The PDK used here is IHP SG13G2 with a modified .lib file: the timing, capacitance and power values were changed, while the .lef, .gds and wire RC files are unchanged. All results below are for the modified .lib, and differ from what the original PDK gives.

--- src/rtl/cp0_pending.sv ---
// Purpose: builds the CP0 interrupt-pending vector (timer, synchronised hardware, software bits) plus the MFC0 read path for Count/Compare/Cause.
// Latency: hw_irq -> ip[6:2] two edges; MTC0 Cause -> ip[1:0] one edge; Count==Compare -> ip[7] one edge; rd_data is combinational.
// Backpressure: none; mtc0_we is a single-cycle strobe that is always accepted.
//
// Parameters: CNT_DIV (Count prescale, 1..16), COMPARE_RST (Compare reset value).
// Ports: clk, rst_n (async active-low); mtc0_we/mtc0_addr/mtc0_wdata (CP0 write);
//        rd_addr/rd_data (MFC0 read); hw_irq (async levels); ip (pending vector);
//        timer_irq_raw (copy of ip[7]).
// Build option: define CP0_TIMER_EN to include Count, Compare, the prescaler and
//        the timer interrupt; without it ip[7] is 0 and Count/Compare read as 0.

module cp0_pending #(
    parameter int unsigned CNT_DIV     = 2,
    parameter logic [31:0] COMPARE_RST = 32'hFFFF_FFFF
) (
    input  logic        clk,
    input  logic        rst_n,
    input  logic        mtc0_we,
    input  logic [4:0]  mtc0_addr,
    input  logic [31:0] mtc0_wdata,
    input  logic [4:0]  rd_addr,
    output logic [31:0] rd_data,
    input  logic [4:0]  hw_irq,
    output logic [7:0]  ip,
    output logic        timer_irq_raw
);

    localparam logic [4:0] ADDR_COUNT   = 5'd9;
    localparam logic [4:0] ADDR_COMPARE = 5'd11;
    localparam logic [4:0] ADDR_CAUSE   = 5'd13;

    logic        wr_cause;
    logic [4:0]  hw_sync1;
    logic [4:0]  hw_sync2;
    logic [1:0]  sw_ip;
    logic        timer_bit;
    logic [31:0] count_rd;
    logic [31:0] compare_rd;

    assign wr_cause = mtc0_we && (mtc0_addr == ADDR_CAUSE);

    // Two-flop synchroniser for the asynchronous hardware lines, plus the
    // software bits written through Cause[9:8].
    always_ff @(posedge clk or negedge rst_n) begin
        if (!rst_n) begin
            hw_sync1 <= '0;
            hw_sync2 <= '0;
            sw_ip    <= '0;
        end else begin
            hw_sync1 <= hw_irq;
            hw_sync2 <= hw_sync1;
            if (wr_cause) begin
                sw_ip <= mtc0_wdata[9:8];
            end
        end
    end

`ifdef CP0_TIMER_EN
    // Wide enough for the largest legal divide (16 -> max pre value 15).
    localparam int unsigned    PRE_W    = 5;
    localparam logic [PRE_W-1:0] PRE_LAST = PRE_W'(CNT_DIV - 1);

    logic [PRE_W-1:0] pre;
    logic [31:0]      count;
    logic [31:0]      compare;
    logic             timer_ip;
    logic             wr_count;
    logic             wr_compare;
    logic             unused_wdata;

    assign wr_count     = mtc0_we && (mtc0_addr == ADDR_COUNT);
    assign wr_compare   = mtc0_we && (mtc0_addr == ADDR_COMPARE);
    assign unused_wdata = 1'b0;

    always_ff @(posedge clk or negedge rst_n) begin
        if (!rst_n) begin
            pre      <= '0;
            count    <= '0;
            compare  <= COMPARE_RST;
            timer_ip <= 1'b0;
        end else begin
            // A software write to Count replaces the increment and restarts
            // the prescale period.
            if (wr_count) begin
                count <= mtc0_wdata;
                pre   <= '0;
            end else if (pre == PRE_LAST) begin
                count <= count + 32'd1;
                pre   <= '0;
            end else begin
                pre <= pre + 1'b1;
            end

            if (wr_compare) begin
                compare <= mtc0_wdata;
            end

            // Match uses the registered Count/Compare. A Compare write is the
            // acknowledge and beats a coincident match; otherwise the bit holds.
            if (wr_compare) begin
                timer_ip <= 1'b0;
            end else if (count == compare) begin
                timer_ip <= 1'b1;
            end
        end
    end

    assign timer_bit  = timer_ip;
    assign count_rd   = count;
    assign compare_rd = compare;
`else
    // Only Cause[9:8] is consumed when the timer is absent.
    logic unused_wdata;
    assign unused_wdata = ^{mtc0_wdata[31:10], mtc0_wdata[7:0]};

    assign timer_bit  = 1'b0;
    assign count_rd   = '0;
    assign compare_rd = '0;
`endif

    assign ip            = {timer_bit, hw_sync2, sw_ip};
    assign timer_irq_raw = timer_bit;

    // Read path sees register outputs, so a same-cycle write reads old data.
    always_comb begin
        rd_data = '0;
        case (rd_addr)
            ADDR_COUNT:   rd_data = count_rd;
            ADDR_COMPARE: rd_data = compare_rd;
            ADDR_CAUSE:   rd_data = {16'b0, ip, 8'b0};
            default:      rd_data = '0;
        endcase
    end

endmodule

--- config.mk ---
export PLATFORM = ihp-sg13g2
export DESIGN_NAME = cp0_pending
export DESIGN_NICKNAME = d
export VERILOG_FILES = /design/src/rtl/cp0_pending.sv
export SDC_FILE = /design/constraint.sdc
export NUM_CORES = 1
export LEC_CHECK = 0
export ABC_AREA = 0
export ABC_CLOCK_PERIOD_IN_PS = 1800
export BUFFER_PORTS_ARGS = -buffer_cell sg13g2_buf_4
export CORE_AREA = 30 30 93 96
export CTS_CLUSTER_DIAMETER = 120
export DETAILED_ROUTE_END_ITERATION = 7
export DIE_AREA = 0 0 123 126
export LIB_FILES = /design/modified/sg13g2_stdcell_typ_1p20V_25C.lib
export PLACE_DENSITY = 0.68
export REMOVE_ABC_BUFFERS = 1
export SYNTH_ARGS = -nofsm -noshare
export SYNTH_HDL_FRONTEND = slang
export SYNTH_SLANG_ARGS = --single-unit
--- constraint.sdc ---
create_clock -name clk -period 1.8 [get_ports clk]
set_clock_uncertainty 0.2 [all_clocks]
set_input_delay 0.36 -clock clk [delete_from_list [all_inputs] [get_ports clk]]
set_output_delay 0.36 -clock clk [all_outputs]
set_load 0.1 [all_outputs]
--- ihp-sg13g2_excerpts/config.mk ---
# From ihp-sg13g2/config.mk (excerpt)
# A value set with ?= is a default, which the design's own settings replace.
export DONT_USE_CELLS += \
sg13g2_lgcp_1 \
sg13g2_sighold \
sg13g2_slgcp_1 \
sg13g2_dfrbp_2
export MIN_ROUTING_LAYER    ?= Metal2
export MAX_ROUTING_LAYER    ?= Metal5
--- ihp-sg13g2_excerpts/tech.lef ---
# From ihp-sg13g2/lef/sg13g2_tech.lef (excerpt)
LAYER Metal2
  TYPE ROUTING ;
  DIRECTION VERTICAL ;
  PITCH 0.48 ;
  WIDTH 0.20 ;
END Metal2
LAYER Metal3
  TYPE ROUTING ;
  DIRECTION HORIZONTAL ;
  PITCH 0.42 ;
  WIDTH 0.20 ;
END Metal3
LAYER Metal4
  TYPE ROUTING ;
  DIRECTION VERTICAL ;
  PITCH 0.48 ;
  WIDTH 0.20 ;
END Metal4
LAYER Metal5
  TYPE ROUTING ;
  DIRECTION HORIZONTAL ;
  PITCH 0.42 ;
  WIDTH 0.20 ;
END Metal5
# From ihp-sg13g2/lef/sg13g2_stdcell.lef (excerpt)
SITE CoreSite
  CLASS CORE ;
  SIZE 0.48 BY 3.78 ;
END CoreSite
--- ihp-sg13g2_excerpts/setRC.tcl ---
# From ihp-sg13g2/setRC.tcl (excerpt)
# kohm/um and pF/um, for estimates until the routed wires are extracted.
set_layer_rc -layer Metal2 -resistance 2.53519E-03 -capacitance 1.69121E-04
set_layer_rc -layer Metal3 -resistance 1.54329E-03 -capacitance 1.82832E-04
set_layer_rc -layer Metal4 -resistance 6.31424E-04 -capacitance 1.66454E-04
set_layer_rc -layer Metal5 -resistance 6.84051E-04 -capacitance 8.57431E-05
set_wire_rc -signal -resistance 2.07259E-03 -capacitance 1.73072E-04
set_wire_rc -clock -resistance 2.48603E-03 -capacitance 1.44812E-04
--- ihp-sg13g2_excerpts/modified/cells.lib ---
/* modified .lib (not the original values) */
/* An excerpt, not the whole library; the values are the modified ones that the flow read. It holds,
   for a selection of cell families, the type with the most total area after synthesis of the first
   run. It also covers part of the worst setup path after layout of the first run. Some of that
   path's arcs have their delay table, with only the index points near the path's slews and loads.
   The other tables are samples, cut to their first index points. Other cells, attributes and tables
   are omitted. */
/* /design/modified/sg13g2_stdcell_typ_1p20V_25C.lib (modified) */
library (sg13g2_stdcell_typ_1p20V_25C) {
  delay_model : table_lookup;
  capacitive_load_unit (1,pf);
  leakage_power_unit : "1pW";
  time_unit : "1ns";
  voltage_unit : "1V";
  input_threshold_pct_fall : 50;
  input_threshold_pct_rise : 50;
  nom_voltage : 1.2;
  output_threshold_pct_fall : 50;
  output_threshold_pct_rise : 50;
  slew_lower_threshold_pct_fall : 20;
  slew_lower_threshold_pct_rise : 20;
  slew_upper_threshold_pct_fall : 80;
  slew_upper_threshold_pct_rise : 80;
  power_lut_template (POWER_7x7ds1) {
    variable_1 : input_transition_time;
    variable_2 : total_output_net_capacitance;
  }
  lu_table_template (TIMING_DELAY_7x7ds1) {
    variable_1 : input_net_transition;
    variable_2 : total_output_net_capacitance;
  }
  power_lut_template (passive_POWER_7x1ds1) {
    variable_1 : input_transition_time;
  }
  cell (sg13g2_and2_1) {
    area : 9.072;
    cell_leakage_power : 79.8138;
    pin (X) {
      direction : "output";
      function : "(A*B)";
      timing () {
        related_pin : "A";
        timing_sense : positive_unate;
        timing_type : combinational;
        cell_rise (TIMING_DELAY_7x7ds1) {
          index_1 ("0.0966, 0.174");
          index_2 ("0.001, 0.0234");
          values ( \
            "0.141822, 0.242273", \
            "0.17224, 0.273881" \
          );
        }
      }
      internal_power () {
        related_pin : "B";
        rise_power (POWER_7x7ds1) {
          index_1 ("0.0186, 0.0966, 0.174");
          index_2 ("0.001, 0.0234, 0.039");
          values ( \
            "0.00627756, 0.00660088, 0.00660277", \
            "0.00607951, 0.00636894, 0.00644633", \
            "0.00604343, 0.00628469, 0.00631262" \
          );
        }
      }
    }
    pin (A) {
      direction : "input";
      capacitance : 0.00239001;
    }
    pin (B) {
      direction : "input";
      capacitance : 0.00238395;
    }
  }
  cell (sg13g2_and4_2) {
    area : 16.3296;
    pin (X) {
      direction : "output";
      function : "(A*B*C*D)";
      timing () {
        related_pin : "A";
        timing_sense : positive_unate;
        timing_type : combinational;
        cell_rise (TIMING_DELAY_7x7ds1) {
          index_1 ("0.0186, 0.0966, 0.174");
          index_2 ("0.001, 0.0468, 0.078");
          values ( \
            "0.204869, 0.348159, 0.416174", \
            "0.250885, 0.394489, 0.462941", \
            "0.291627, 0.436333, 0.504847" \
          );
        }
      }
    }
    pin (A) {
      direction : "input";
      capacitance : 0.00223125;
    }
    pin (B) {
      direction : "input";
      capacitance : 0.00234303;
    }
    pin (C) {
      direction : "input";
      capacitance : 0.00234097;
    }
    pin (D) {
      direction : "input";
      capacitance : 0.00234727;
    }
  }
  cell (sg13g2_buf_1) {
    area : 7.2576;
    cell_leakage_power : 71.7061;
    pin (X) {
      direction : "output";
      function : "A";
      internal_power () {
        related_pin : "A";
        rise_power (POWER_7x7ds1) {
          index_1 ("0.0186, 0.0966, 0.174");
          index_2 ("0.001, 0.0234, 0.039");
          values ( \
            "0.00405724, 0.00434834, 0.00434086", \
            "0.00386457, 0.00410317, 0.0041577", \
            "0.00389154, 0.00406657, 0.00407269" \
          );
        }
      }
    }
    pin (A) {
      direction : "input";
      capacitance : 0.00221812;
    }
  }
  cell (sg13g2_buf_16) {
    area : 45.36;
    pin (X) {
      direction : "output";
      function : "A";
      timing () {
        related_pin : "A";
        timing_sense : positive_unate;
        timing_type : combinational;
        cell_fall (TIMING_DELAY_7x7ds1) {
          index_1 ("0.0186, 0.0966");
          index_2 ("0.001, 0.3744");
          values ( \
            "0.11299, 0.231912", \
            "0.179281, 0.30052" \
          );
        }
      }
    }
    pin (A) {
      direction : "input";
      capacitance : 0.0167089;
    }
  }
  cell (sg13g2_buf_8) {
    area : 23.5872;
    pin (X) {
      direction : "output";
      function : "A";
      timing () {
        related_pin : "A";
        timing_sense : positive_unate;
        timing_type : combinational;
        cell_rise (TIMING_DELAY_7x7ds1) {
          index_1 ("0.0186, 0.0966");
          index_2 ("0.001, 0.1872, 0.312");
          values ( \
            "0.100008, 0.230393, 0.308915", \
            "0.167685, 0.300174, 0.378429" \
          );
        }
      }
    }
    pin (A) {
      direction : "input";
      capacitance : 0.00839446;
    }
  }
  cell (sg13g2_dfrbpq_1) {
    area : 48.9888;
    cell_leakage_power : 464.57;
    pin (Q) {
      direction : "output";
      function : "IQ";
      timing () {
        related_pin : "CLK";
        timing_sense : non_unate;
        timing_type : rising_edge;
        cell_rise (TIMING_DELAY_7x7ds1) {
          index_1 ("0.0186, 0.0966, 0.174");
          index_2 ("0.001, 0.0234, 0.039");
          values ( \
            "0.242284, 0.343412, 0.410552", \
            "0.300519, 0.402538, 0.469858", \
            "0.340306, 0.442138, 0.50944" \
          );
        }
      }
    }
    pin (CLK) {
      direction : "input";
      capacitance : 0.00252041;
      internal_power () {
        rise_power (passive_POWER_7x1ds1) {
          index_1 ("0.0186, 0.0966, 0.174");
          values ( \
            "0.00950025, 0.00916803, 0.00919073" \
          );
        }
      }
    }
    pin (D) {
      direction : "input";
      capacitance : 0.00129185;
    }
    pin (RESET_B) {
      direction : "input";
      capacitance : 0.00462886;
    }
    ff (IQ,IQN) {
      clear : "RESET_B'";
      clocked_on : "CLK";
      next_state : "D";
    }
  }
  cell (sg13g2_mux2_1) {
    area : 18.144;
    cell_leakage_power : 194.608;
    pin (X) {
      direction : "output";
      function : "(!S*A0)+(S*A1)";
      timing () {
        related_pin : "A0";
        timing_sense : positive_unate;
        timing_type : combinational;
        cell_rise (TIMING_DELAY_7x7ds1) {
          index_1 ("0.0186, 0.0966");
          index_2 ("0.001, 0.0234, 0.039");
          values ( \
            "0.118977, 0.225328, 0.292176", \
            "0.172459, 0.279311, 0.346305" \
          );
        }
      }
    }
    pin (A0) {
      direction : "input";
      capacitance : 0.0025303;
    }
    pin (A1) {
      direction : "input";
      capacitance : 0.002625;
    }
    pin (S) {
      direction : "input";
      capacitance : 0.00459578;
    }
  }
  cell (sg13g2_nand4_1) {
    area : 10.8864;
    cell_leakage_power : 49.4488;
    pin (Y) {
      direction : "output";
      function : "!(A*B*C*D)";
      timing () {
        related_pin : "A";
        timing_sense : negative_unate;
        timing_type : combinational;
        cell_rise (TIMING_DELAY_7x7ds1) {
          index_1 ("0.0186, 0.0966, 0.174");
          index_2 ("0.001, 0.0234");
          values ( \
            "0.0381562, 0.127053", \
            "0.0735354, 0.187597", \
            "0.0911002, 0.235878" \
          );
        }
      }
    }
    pin (A) {
      direction : "input";
      capacitance : 0.00258393;
    }
    pin (B) {
      direction : "input";
      capacitance : 0.00270931;
    }
    pin (C) {
      direction : "input";
      capacitance : 0.00272616;
    }
    pin (D) {
      direction : "input";
      capacitance : 0.00269941;
    }
  }
  cell (sg13g2_nor2_2) {
    area : 10.8864;
    pin (Y) {
      direction : "output";
      function : "!(A+B)";
      timing () {
        related_pin : "A";
        timing_sense : negative_unate;
        timing_type : combinational;
        cell_rise (TIMING_DELAY_7x7ds1) {
          index_1 ("0.0186, 0.0966");
          index_2 ("0.001, 0.0234");
          values ( \
            "0.0744558, 0.200724", \
            "0.118556, 0.258737" \
          );
        }
      }
    }
    pin (A) {
      direction : "input";
      capacitance : 0.00725415;
    }
    pin (B) {
      direction : "input";
      capacitance : 0.0070054;
    }
  }
  cell (sg13g2_nor3_2) {
    area : 16.3296;
    cell_leakage_power : 159.711;
    pin (Y) {
      direction : "output";
      function : "!(A+B+C)";
    }
    pin (A) {
      direction : "input";
      capacitance : 0.00719961;
    }
    pin (B) {
      direction : "input";
      capacitance : 0.00718975;
    }
    pin (C) {
      direction : "input";
      capacitance : 0.00696481;
    }
  }
  cell (sg13g2_tielo) {
    area : 7.2576;
    cell_leakage_power : 42.229;
    pin (L_LO) {
      direction : "output";
      function : "0";
    }
  }
}
# results with the modified .lib
# ---- Yosys cells after proc, flatten, opt, wreduce, memory -nomap -nowiden
# Index checks and enable logic that the tools add are counted.
dict set report word_totals {
  reg_bits 12
  out_inout_bits 41
  elab_cells 7
}
dict set report classes {
  n_eq_ne 2
  mux 1
  n_reduce_logical 1
}
# operator n
set op_table {}
lappend op_table {{$mux 15} 1}
lappend op_table {{$eq 5x4->1 const B} 2}
lappend op_table {{$logic_and 1x1->1} 1}

# ---- Logic depth before layout (Yosys ltp)
# Gate-level depths: netlist of the first run.
dict set report logic_depth {
  word_depth 2
  mapped_depth 4
  ltp_nobuf 3
}

# ---- Worst setup path after synthesis of the first run
# OpenSTA, ideal clock, no wires.
dict set report synth_path {
  kind {input port to output port}
  startpoint {input port rd_addr[1]}
  endpoint {output port rd_data[10]}
  arrival_ps 1401
  required_time_ps 1240
  slack_ps -161
  cell_stages 4
  cell_sequence {nor2_1 > and4_1 > buf_2 > and2_1}
}
dict set report synth_between {
  elab_chain_len 2
}
# item line
set synth_rtl {}
lappend synth_rtl {{start, declared} 21} ;# input logic [4:0] rd_addr,
lappend synth_rtl {{$eq 5x4->1} 127} ;# case (rd_addr)
lappend synth_rtl {{$mux 15} 127}
lappend synth_rtl {{end, declared} 22} ;# output logic [31:0] rd_data,
# Every way passes these cells.

# ---- Worst setup path in the final report of the first run
dict set report layout_path {
  startpoint {input port rd_addr[4]}
  endpoint {output port rd_data[14]}
}
# Same word-level chain as after synthesis.

# ---- Use of the excerpt's cells after synthesis of the first run
# lib_cell n total_area_um2
set synth_cell_usage {}
lappend synth_cell_usage {dfrbpq_1 12 587.9}
lappend synth_cell_usage {buf_1 27 196.0}
lappend synth_cell_usage {and2_1 7 63.5}
lappend synth_cell_usage {mux2_1 2 36.3}
lappend synth_cell_usage {nor3_2 1 16.3}
lappend synth_cell_usage {nand4_1 1 10.9}
lappend synth_cell_usage {tielo 1 7.3}
lappend synth_cell_usage {{types not in the excerpt (3)} 3 30.8}
lappend synth_cell_usage {total 54 948.9}

# ---- Worst setup path after layout of the first run, arc by arc
# Extracted parasitics: loads include the wires, and delays are computed at the effective capacitance, not at the whole load.
dict set report layout_launch {
  kind {input port to output port}
  input_arrival_ns 0.3600
}
# lib_cell arc edge_in_out wire_delay_in_ns in_slew_ns fanout load_pF cell_delay_ns
set layout_arcs {}
lappend layout_arcs {buf_16 {A -> X} {fall -> fall} 0.0004 0.0008 1 0.0083 0.1002}
lappend layout_arcs {nor2_2 {A -> Y} {fall -> rise} 0.0001 0.0304 1 0.0039 0.0977}
lappend layout_arcs {and4_2 {A -> X} {rise -> rise} 0.0000 0.0699 7 0.0267 0.3154}
lappend layout_arcs {and2_1 {A -> X} {rise -> rise} 0.0002 0.1255 1 0.0104 0.1957}
lappend layout_arcs {buf_8 {A -> X} {rise -> rise} 0.0001 0.0807 1 0.1087 0.2286}
dict set report layout_capture {
  arrival_ns 1.3010
  required_time_ns 1.2400
  slack_ns -0.0610
}

# results with the modified .lib
==> results of run 1 <==
layer usage:
metal	wire length, um	part of all wire (%)	track usage [%]	vias up
Metal1	-	-	-	205
Metal2	1630	53	6.36	142
Metal3	1420	47	4.52	0
Metal4	0	0	0	0
Metal5	0	0	0	-
kinds of logic after synthesis:
group / synth area share, %
buffers and inverters: 21.6
DFF: 62.0
and+or+nand+nor: 11.9
muxes: 3.82
other: 0.765
state kept, by name, indices dropped and copies added, names as in the netlist:
register	count
hw_sync1	5
hw_sync2	5
sw_ip	2
metrics by stage:
stage | hold WS (ns) | instances
after floorplan | 0.0880 | 52
after global placement | 0.0892 | 86
after detailed placement | 0.0891 | 86
after CTS | 0.131 | 94
after global routing | 0.119 | 94
final | 0.130 | 94
cells in the mapped netlist:
cell type         n  area share (%)
sg13g2_and2_1     7             6.7
sg13g2_and4_1     1             1.5
sg13g2_buf_1     27              21
sg13g2_buf_2      1            0.96
sg13g2_dfrbpq_1  12              62
sg13g2_mux2_1     2             3.8
sg13g2_nand4_1    1             1.1
sg13g2_nor2_1     1            0.76
sg13g2_nor3_2     1             1.7
sg13g2_tielo      1            0.76
power groups by stage:
stage / clock [mW] / sequential [mW] / combinational (mW)
floorplan: 0 / 0.378 / 0.118
global placement: 0 / 0.331 / 0.203
detailed placement: 0 / 0.332 / 0.204
CTS: 0.0691 / 0.324 / 0.212
global route: 0.0784 / 0.325 / 0.223
finish: 0.0669 / 0.324 / 0.216
worst paths after layout:
| check | start | to | slack [ns] |
|---|---|---|---|
| min in group asynchronous | rst_n | hw_sync1[2] | 0.19 |
| max | rd_addr[4] | rd_data[14] | -0.06 |
| max reg2reg | sw_ip[0] | sw_ip[0] | 0.89 |
| min | hw_sync1[1] | hw_sync2[1] | 0.13 |
| min reg2reg | hw_sync1[1] | hw_sync2[1] | 0.13 |
| max in group asynchronous | rst_n | sw_ip[1] | 0.80 |
final cells by class:
cell class,instances,area (um^2),area share [%]
timing repair buffer,39,662,40.7
clock buffer,3,27.2,1.67
sequential,12,588,36.1
tie,27,196,12.0
multi-input combinational,13,154,9.48
what timing repair did:
action,4_1_cts,5_1_grt
hold endpoints to repair,5,0
gates resized for setup,11,0
hold buffers,5,0
setup endpoints to repair,7,7
pin swaps,5,3
==> impl.org, run 1 <==
** Power
- Maximum VDD drop :: around 2.2 mV
- Pwr dens :: 373 nW/um^2
- Power comes to between 600 and 700 uW.
- Of the total power, registers draw a little over half.
- Cell leakage power :: 121 nW
- The share of total power dissipated in the clock network is between 10 and 15%.
- Combinational share of power :: 35.6%
- Switching part of the total power :: around 38%
- The internal power of the cells totals around 380 uW.
- Summed over all nets, the switching power comes to 230 uW.

** Synthesis
- After synthesis the netlist holds a flip-flop and latch count of 12.
- Count of unique library cells instantiated by Yosys :: 10
- The synthesized netlist occupies a cell area of between 900 and 1000 um^2.
- Sequential fraction of the synthesis area :: around 62%
- Post-synthesis cell count :: 54
- For this run, the number of Yosys warnings is 1.
- Synthesized area per cell :: ~18 um^2

** CTS
- Clock tree synthesis inserted a total of 3 buffers.
- The number of setup buffers added after CTS is 0.
- For this design, the sink count on the clock tree is 12.
- Register clock-pin slew on the reported worst setup and hold paths :: about 0.1 ns
- Clock Tree Root :: sg13g2_buf_2
- The longest clock path from root to sink contains 2 buffers.
- TritonCTS built the clock tree.
- The later pin in the worst-skew pair is clocked with a latency of slightly above 0.3 ns.
- Number of levels in the clock H-tree :: 1

** Global route
- Antenna violations before repair :: 0
- The number of global-route vias before repair is about 380.
- Summed over all layers, the global routing overflow is 0.
- Maximum number of pins on one net before global-route repair :: 8
- Across every metal layer, demand over resource in global routing totals ~2.7%.
- The first global-routing pass estimated about 4000 um of wire.

** Setup path
- Data arrives at the worst endpoint at approximately 1.3 ns.
- Critical Path RT :: 1.24 ns
- The number of buffers and inverters on the critical path is 2.
- Measured in cells, the most critical reg-to-reg path has a length of 1.
- Critical Path Max Stage Delay :: 0.32 ns
- The worst setup path is launched from an input port.
- In this run the worst path has a maximum fanout of 7.
- The worst setup path is captured at a primary output.
- The signal on the critical path passes through buf_16 > nor2_2 > and4_2 > and2_1 > buf_8.
- The critical path runs through a total of 5 cells.
- Critical path class :: input port to primary output
- Worst path top cell family by delay :: simple AND/OR/NAND/NOR gates
- The slowest stage of the critical path belongs to the cell sg13g2_and4_2.

** Floorplan
- After floorplanning, the core was sized to cover approximately 4000 um^2.
- Row count :: 17
- I/O pins :: 91
- Initial Util :: 23.7%
- Across the placement rows, the number of tap cells is 0.
- The floorplan step defined a die boundary enclosing 15500 um^2.
- Die Wd :: 123 um
- Die Span Y :: between 100 and 150 um

** Status
- Run status :: complete, but fails checks
- The final reports fail on negative setup slack.

** Placement
- Once placement finished, the instance area stood at around 1400 um^2.
- Estimated wirelength of the detail-placed design :: approximately 2900 um
- RePlAce Congestion :: slightly above 0.6
- Number of input and output port buffers inserted :: 33
- Worst slack, placed :: -0.252 ns

** Drt
- Via count :: roughly 350
- First-pass DRT Iterations :: 2
- In the routed design, unresolved DRC markers number 0.
- Antenna Nets Post-Route :: 0
- Dividing the detail-routed wire length by the instance count gives about 32 um.
- Drt via density :: 3.69
- The detailed router finished its first iteration with 10 violations.
- After detailed routing, the total wire length is approximately 3000 um.

** Timing
- Tightest Pin Transition :: 0.249 ns
- Top achievable clock speed :: approximately 540 MHz
- Setup repair after global routing could not meet its margin everywhere.
- Worst slew margin relative to its limit :: 90.1%
- The final critical path takes up 103% of the cycle.
- Min setup slack post-route :: -0.0610 ns
- Post-Route Setup TNS :: -0.364 ns
- Setup violations remaining at the end of the flow were counted as 7.
- The final number of hold-violating endpoints was 0.
- For the finished layout, the period the worst path requires is 1.86 ns.
- The count of pins over their slew limit came to 0.
- Number of max-fanout violations in the final report :: 0

** Final layout
- Leaving out fill and tap cells, the most frequent cell in the layout is sg13g2_tielo.
- Once layout is complete, the utilization of the core stands at between 40% and 50%.
- In the layout the commonest cells are sg13g2_tielo (27), sg13g2_buf_4 (25), sg13g2_dfrbpq_1 (12).
- After the last flow step, the layout net total stands at ~150.
- FILL cells :: 230
- The finished cells cover around 1600 um^2.
- Fraction of final layout cells sized beyond drive strength 1 :: 41.5%
- Area Overhead vs Synth :: 71.5%
- The repair_antennas step left the layout with diodes totalling 0.

** Worst hold path
- In this run the worst hold path is classified as flop to flop.
- Along the worst hold path, the cell count comes to 0.

** Run
- Max-cap violation count :: 0
Note: power is estimated with default switching activity, not from simulation.
==> run 2: changes to the inputs <==
--- a/config.mk
+++ b/config.mk
@@ -14,6 +14,7 @@
 export DIE_AREA = 0 0 123 126
 export LIB_FILES = /design/modified/sg13g2_stdcell_typ_1p20V_25C.lib
 export PLACE_DENSITY = 0.68
+export RECOVER_POWER = 50
 export REMOVE_ABC_BUFFERS = 1
 export SYNTH_ARGS = -nofsm -noshare
 export SYNTH_HDL_FRONTEND = slang
# results with the modified .lib
==> run 2 against run 1 <==
The run still ends with negative setup slack unresolved; clock-buffer cell count did not move; global-route usage did not move; sequential power barely moved; fmax did not move; non-clock buffer count did not move; via count did not move; power barely moved; largest cell class unchanged.
==> impl.org, run 2 (synthesis gave the netlist of run 1 again) <==
** Setup path
- Critical Path RT :: 1.24 ns (about the same)
- Reg2Reg Depth :: 1 (unchanged)
- Critical Path Max Stage Delay :: 0.32 ns (about the same)
- Startpoint of the worst register-to-register path :: sw_ip[0]
- The signal on the critical path passes through buf_16 > nor2_2 > and4_2 > and2_1 > buf_8.
- The data arrival time of the critical path came to 1.30 ns (about the same).
- Critical path class :: input port to primary output
- The highest net fanout along the worst path was 7 (unchanged).
- Worst setup EP type :: primary output
- Worst Setup Start Kind :: input port
- FF-to-FF End :: sw_ip[0]
- R2r setup slk :: 0.89 ns (about the same)
- The slowest stage of the critical path is the sg13g2_and4_2 cell.

** Drt
- The number of design-rule violations left by the first detailed-router iteration is 10 (unchanged).
- Via count :: 347 (unchanged)
- First-pass DRT Iterations :: 2 (unchanged)
- Number of remaining DRC errors :: 0 (unchanged)
- The final antenna-violating net count is 0 (unchanged).
- The post-detailed-route via-to-cell ratio was 3.69 (unchanged).
- Average wire per standard cell :: 32.4 um (about the same)
- Routed wire length :: 3040 um (about the same)

** Final layout
- Area Overhead vs Synth :: 70.7%
- The top cell types in the final layout, fill and taps aside, are sg13g2_tielo (27), sg13g2_buf_4 (24), sg13g2_dfrbpq_1 (12).
- The number of nets in the final layout came to 146 (unchanged).
- The number of fillers in the final layout came to 231 (+0.43%).
- Top Registers :: hw_sync1: 5 flops, hw_sync2: 5 flops, sw_ip: 2 flops
- The fraction of layout cells with a size suffix above 1 was 40.4% (-1.1 points).
- The library cell used most frequently in the layout, excluding fill and tap cells, is sg13g2_tielo.
- The cell area after layout is 1620 um^2 (-0.45%).
- The core occupancy in the finished layout is 40.4% (-0.18 points).
- Antenna diode instance count :: 0 (unchanged)
- The non-filler instance count after layout is 94 (unchanged).

** Power
- Cell leakage power :: 121 nW (+0.12%)
- Maximum VDD drop :: 2.24 mV (about the same)
- The power density relative to cell area came to 374 nW/um^2 (+0.36%).

** Timing
- The count of pins over their slew limit came to 0 (unchanged).
- Setup violations, final :: 7 (unchanged)
- The minimum clock period is 1.86 ns (unchanged).
- Hold violation count in the final report :: 0 (unchanged)
- Top achievable clock speed :: 537 MHz (unchanged)
- Tightest Pin Transition :: 0.274 ns (+0.0248 ns)
- Post-route fraction of the period consumed by the critical path :: 103% (unchanged)
- Min setup slack post-route :: -0.0610 ns (unchanged)
- Number of max-fanout violations in the final report :: 0 (unchanged)
- Worst slew margin relative to its limit :: 89.1% (-0.99 points)
- RSZ-0062 raised after global routing :: true

** Floorplan
- Die outline area :: 15500 um^2 (unchanged)
- The die boundary width is 123 um (unchanged).
- The initial core utilization is 23.7% (unchanged).
- The number of cell rows was 17 (unchanged).
- I/O pins :: 91 (unchanged)
- Number of tap cells inserted :: 0 (unchanged)
- Die Span Y :: 126 um (unchanged)
- The core region area was 4010 um^2 (unchanged).

** CTS
- The number of clock buffers inserted by TritonCTS is 3 (unchanged).
- The root buffer cell chosen for the clock tree is sg13g2_buf_2.
- The maximum level of the CTS H-tree is 1 (unchanged).
- Clock tree from TritonCTS :: done
- Clock net sink count :: 12 (unchanged)
- Clock latency on the worst-skew pair :: 0.31 ns (about the same)
- Buffers from clock root to sink, at most :: 2 (unchanged)
- The clock edge transition at the registers on the reported setup and hold paths is 0.10 ns (about the same).

** Worst hold path
- Cell depth of the worst min-delay path :: 0 (unchanged)
- In this run the worst hold path is classified as flop to flop.
- Hold Path End :: hw_sync2[1]
- Hold Path Origin :: hw_sync1[1]

** Placement
- The final weighted congestion in routability-driven placement is 0.609 (unchanged).
- The number of buffers added on ports was 33 (unchanged).
- Cell area after placement :: 1420 um^2 (unchanged)
- Estimated wirelength of the detail-placed design :: 2860 um (unchanged)
- The number of cells in the design after placement came to 86 (unchanged).

** Global route
- The first-pass GRT wire length was 4000 um (unchanged).
- The overall fraction of global-route tracks in use was 2.67% (unchanged).
- The number of antenna violations at the first check in global routing was 0 (unchanged).
- Via count of the first global-routing pass :: 377 (unchanged)
- Leftover overflow at the end of global routing :: 0 (unchanged)
- The largest net degree at the start of global routing was 8 (unchanged).

** Run
- The number of max-cap violations came to 0 (unchanged).

** Status
- The run finished, with violations left.
- The final reports fail on negative setup slack.
## run 2: cell types whose count changed in the layout (fill, tap and decap cells not counted)
cell,before,now
sg13g2_buf_1,1,2
sg13g2_buf_4,25,24
## run 2: final cells by class
type | instances | area (um^2) | area share, %
clock buffer | 3 | 27.2 | 1.68
multi-input combinational | 13 | 154 | 9.52
sequential | 12 | 588 | 36.3
timing repair buffer | 39 | 655 | 40.4
tie | 27 | 196 | 12.1
## run 2: where the power goes
group | total [mW] | internal (mW) | switching (mW)
Combinational | 0.215 | 0.0350 | 0.180
Clock | 0.0669 | 0.0233 | 0.0435
Sequential | 0.324 | 0.318 | 0.00599
Total | 0.606 | 0.376 | 0.230
## run 2: routing by layer
metal	vias up	GRT usage [%]	wire length, um
Metal1	205	-	-
Metal2	142	6.36	1630
Metal5	-	0	0
Metal4	0	0	0
Metal3	0	4.52	1420
## run 2: repair_timing
| item | 4_1_cts | 5_1_grt |
|---|---|---|
| gates cloned | 0 | 0 |
| resized for setup | 11 | 0 |
| pin swaps | 5 | 3 |
| hold buffers | 5 | 0 |
| setup buffers | 0 | 0 |
| hold endpoints to repair | 5 | 0 |
| endpoints found under the setup margin | 7 | 7 |
## run 2: per-stage QoR
stage               setup slack [ns]  total power, mW  setup TNS (ns)  hold slack (ns)
CTS                          -0.0812            0.606          -0.519            0.131
floorplan                     -0.138            0.496          -0.896           0.0880
global placement              -0.216            0.534           -1.46           0.0892
finish                       -0.0610            0.606          -0.364            0.130
detailed placement            -0.252            0.535           -1.70           0.0891
global route                  -0.140            0.625          -0.910            0.119
## run 2: worst max-delay path by stage
stage                     from     endpoint
finish              rd_addr[4]  rd_data[14]
global route        rd_addr[4]  rd_data[12]
CTS                 rd_addr[4]   rd_data[8]
detailed placement  rd_addr[1]  rd_data[11]
global placement    rd_addr[1]  rd_data[11]
floorplan             sw_ip[0]   rd_data[8]
## run 2: worst max-delay path: cells and delay by family
family	cells	cell delay, ns
buffers and inverters	2	0.33
and+or+nand+nor	3	0.62
==> run 3: changes to the inputs <==
--- a/config.mk
+++ b/config.mk
@@ -13,6 +13,7 @@
 export DETAILED_ROUTE_END_ITERATION = 7
 export DIE_AREA = 0 0 123 126
 export LIB_FILES = /design/modified/sg13g2_stdcell_typ_1p20V_25C.lib
+export MAX_ROUTING_LAYER = Metal4
 export PLACE_DENSITY = 0.68
 export RECOVER_POWER = 50
 export REMOVE_ABC_BUFFERS = 1
# results with the modified .lib
==> run 3 against run 2 <==
The run still ends with negative setup slack unresolved; sequential cell count stayed put; setup slack stayed put; clock-buffer cell count stayed put; global-route usage is 1.1 points higher; sequential power hardly changed; clock power hardly changed; critical endpoint unchanged.
==> impl.org, run 3 (synthesis gave the netlist of run 1 again) <==
** Final layout
- The number of nets in the final layout was 146 (unchanged).
- The fraction of layout cells with a size suffix above 1 is 40.4% (unchanged).
- Most common cell after layout, fill and taps aside :: sg13g2_tielo
- The number of fillers in the final layout came to 231 (unchanged).
- The top cell types in the final layout, fill and taps aside, are sg13g2_tielo (27), sg13g2_buf_4 (24), sg13g2_dfrbpq_1 (12).
- The antenna cell count was 0 (unchanged).
- Area Overhead vs Synth :: 70.7% (unchanged)
- Top Registers :: hw_sync1: 5 flops, hw_sync2: 5 flops, sw_ip: 2 flops

** Power
- Switching part of the total power :: 37.9% (about the same)
- Pwr dens :: 374 nW/um^2 (about the same)
- Maximum VDD drop :: 2.24 mV (about the same)
- The switching power total came to 230 uW (about the same).
- The part of the total power dissipated in sequential elements was 53.4% (about the same).
- The part of the total power dissipated in the clock network was 11.0% (about the same).
- The combinational fraction of design power was 35.6% (about the same).
- The internal power component was 376 uW (about the same).
- The leakage power figure was 121 nW (unchanged).

** Drt
- The total via count in the routed design was 343 (-1.2%).
- Antenna Nets Post-Route :: 0 (unchanged)
- Routed wire length :: 3040 um (unchanged)
- Average wire per standard cell :: 32.4 um (unchanged)
- The post-detailed-route via-to-cell ratio came to 3.65 (-1.2%).
- Number of remaining DRC errors :: 0 (unchanged)
- First-pass DRT Iterations :: 2 (unchanged)
- Number of DRC markers after the initial detailed-route iteration :: 15 (+5)

** Setup path
- The worst setup path is launched from an input port.
- The data arrival time of the critical path was 1.30 ns (about the same).
- The worst setup path is captured at a primary output.
- Combined buffer and inverter count along the critical path :: 2 (unchanged)
- The delay of the slowest critical-path stage came to 0.32 ns (about the same).
- Critical Path RT :: 1.24 ns (about the same)
- Sequence of cells on the critical path :: buf_16 > nor2_2 > and4_2 > and2_1 > buf_8
- The setup path with the least slack is of type input port to primary output.
- CP max stage cell :: sg13g2_and4_2
- Maximum fanout along the worst path :: 7 (unchanged)
- The kind of cell with the highest combined delay along the critical path is simple AND/OR/NAND/NOR gates.
- The reg-to-reg setup timing slack came to 0.89 ns (about the same).

** Timing
- The maximum clock frequency is 537 MHz (unchanged).
- Final critical delay including setup and external delays :: 1.86 ns (unchanged)
- The post-route fraction of the period consumed by the critical path came to 103% (unchanged).
- Number of max-fanout violations in the final report :: 0 (unchanged)
- Worst hold slack :: 0.130 ns (-0.0000520 ns)
- Setup repair after global routing could not meet its margin everywhere.
- Min setup slack post-route :: -0.0610 ns (unchanged)
- The number of setup violations in the final report was 7 (unchanged).
- Pins Over Slew Limit :: 0 (unchanged)
- The relative slew slack was 89.1% (about the same).
- The final number of hold-violating endpoints is 0 (unchanged).
- Tightest Pin Transition :: 0.274 ns (+0.000111 ns)
- The setup TNS after final layout is -0.364 ns (unchanged).

** Global route
- Via count of the first global-routing pass :: 377 (unchanged)
- First-pass GRT wire length :: 4010 um (+0.17%)
- The overall fraction of global-route tracks in use was 3.72% (+1.1 points).
- Leftover overflow at the end of global routing :: 0 (unchanged)
- The number of antenna violations at the first check in global routing was 0 (unchanged).
- Maximum number of pins on one net before global-route repair :: 8 (unchanged)

** CTS
- The cell sitting at the root of the clock tree is a sg13g2_buf_2.
- The number of clock sinks came to 12 (unchanged).
- The maximum level of the CTS H-tree is 1 (unchanged).
- The number of clock buffers inserted by TritonCTS was 3 (unchanged).
- Clock tree from TritonCTS :: done
- Buffers from clock root to sink, at most :: 2 (unchanged)
- Register clock-pin slew on the reported worst setup and hold paths :: 0.10 ns (about the same)
- Clock latency on the worst-skew pair :: 0.31 ns (about the same)

** Placement
- The detailed-placement wirelength estimate was 2860 um (unchanged).
- The number of buffers added on ports was 33 (unchanged).
- The final weighted congestion in routability-driven placement came to 0.767 (+26%).

** Run
- Max-cap violation count :: 0 (unchanged)

** Floorplan
- Die Wd :: 123 um (unchanged)
- The initial core utilization came to 23.7% (unchanged).
- The number of cell rows was 17 (unchanged).
- The core region area was 4010 um^2 (unchanged).
- The count of pins on the block boundary was 91 (unchanged).
- The well tap count was 0 (unchanged).
- The vertical die dimension came to 126 um (unchanged).
- Die outline area :: 15500 um^2 (unchanged)

** Status
- The run finished, with violations left.
- The checks that failed: negative setup slack.

** Worst hold path
- Hold crit path type :: flop to flop
[run 3: per-stage QoR]
step                instances  power [mW]  setup WS, ns  utilization [%]  instance area (um^2)
floorplan                  52       0.496        -0.138                -                   933
global placement           86       0.534        -0.216             35.4                  1420
detailed placement         86       0.535        -0.252             35.4                  1420
CTS                        94       0.606       -0.0812             40.6                  1630
global route               94       0.625        -0.140             40.4                  1620
finish                     94       0.606       -0.0610             40.4                  1620
[run 3: final cells by class]
| type | instances | area (um^2) | share of cell area (%) |
|---|---|---|---|
| Clock buffer | 3 | 27.2 | 1.68 |
| Multi-Input combinational cell | 13 | 154 | 9.52 |
| Sequential cell | 12 | 588 | 36.3 |
| Tie cell | 27 | 196 | 12.1 |
| Timing Repair Buffer | 39 | 655 | 40.4 |
[run 3: metal layers]
layer	global-route usage, %	up-vias	routed length [um]
Metal1	-	205	-
Metal2	6.36	138	1630
Metal5	-	-	0
Metal4	0	0	0
Metal3	4.52	0	1410
[run 3: path summary, 6_finish.rpt]
check	cells after the start	endpoint	startpoint
worst max-delay path	5	rd_data[14]	rd_addr[4]
worst min-delay path	0	hw_sync2[1]	hw_sync1[1]
worst max register to register	1	sw_ip[0]	sw_ip[0]
worst min register to register	0	hw_sync2[1]	hw_sync1[1]
max in group asynchronous	2	hw_sync2[1]	rst_n
min in group asynchronous	1	hw_sync1[2]	rst_n
[run 3: power by group through the flow]
stage          clock [mW]  combinational, mW  sequential [mW]
3_5_place_dp            0              0.204            0.332
6_report           0.0669              0.215            0.324
2_1_floorplan           0              0.118            0.378
4_1_cts            0.0691              0.212            0.324
5_1_grt            0.0784              0.222            0.325
3_3_place_gp            0              0.203            0.331
[run 3: what timing repair did]
| item | 4_1_cts | 5_1_grt |
|---|---|---|
| hold buffers | 5 | 0 |
| pin swaps | 5 | 3 |
| gates resized for setup | 11 | 0 |
| setup buffers | 0 | 0 |
| setup endpoints to repair | 7 | 7 |
| hold endpoints to repair | 5 | 0 |
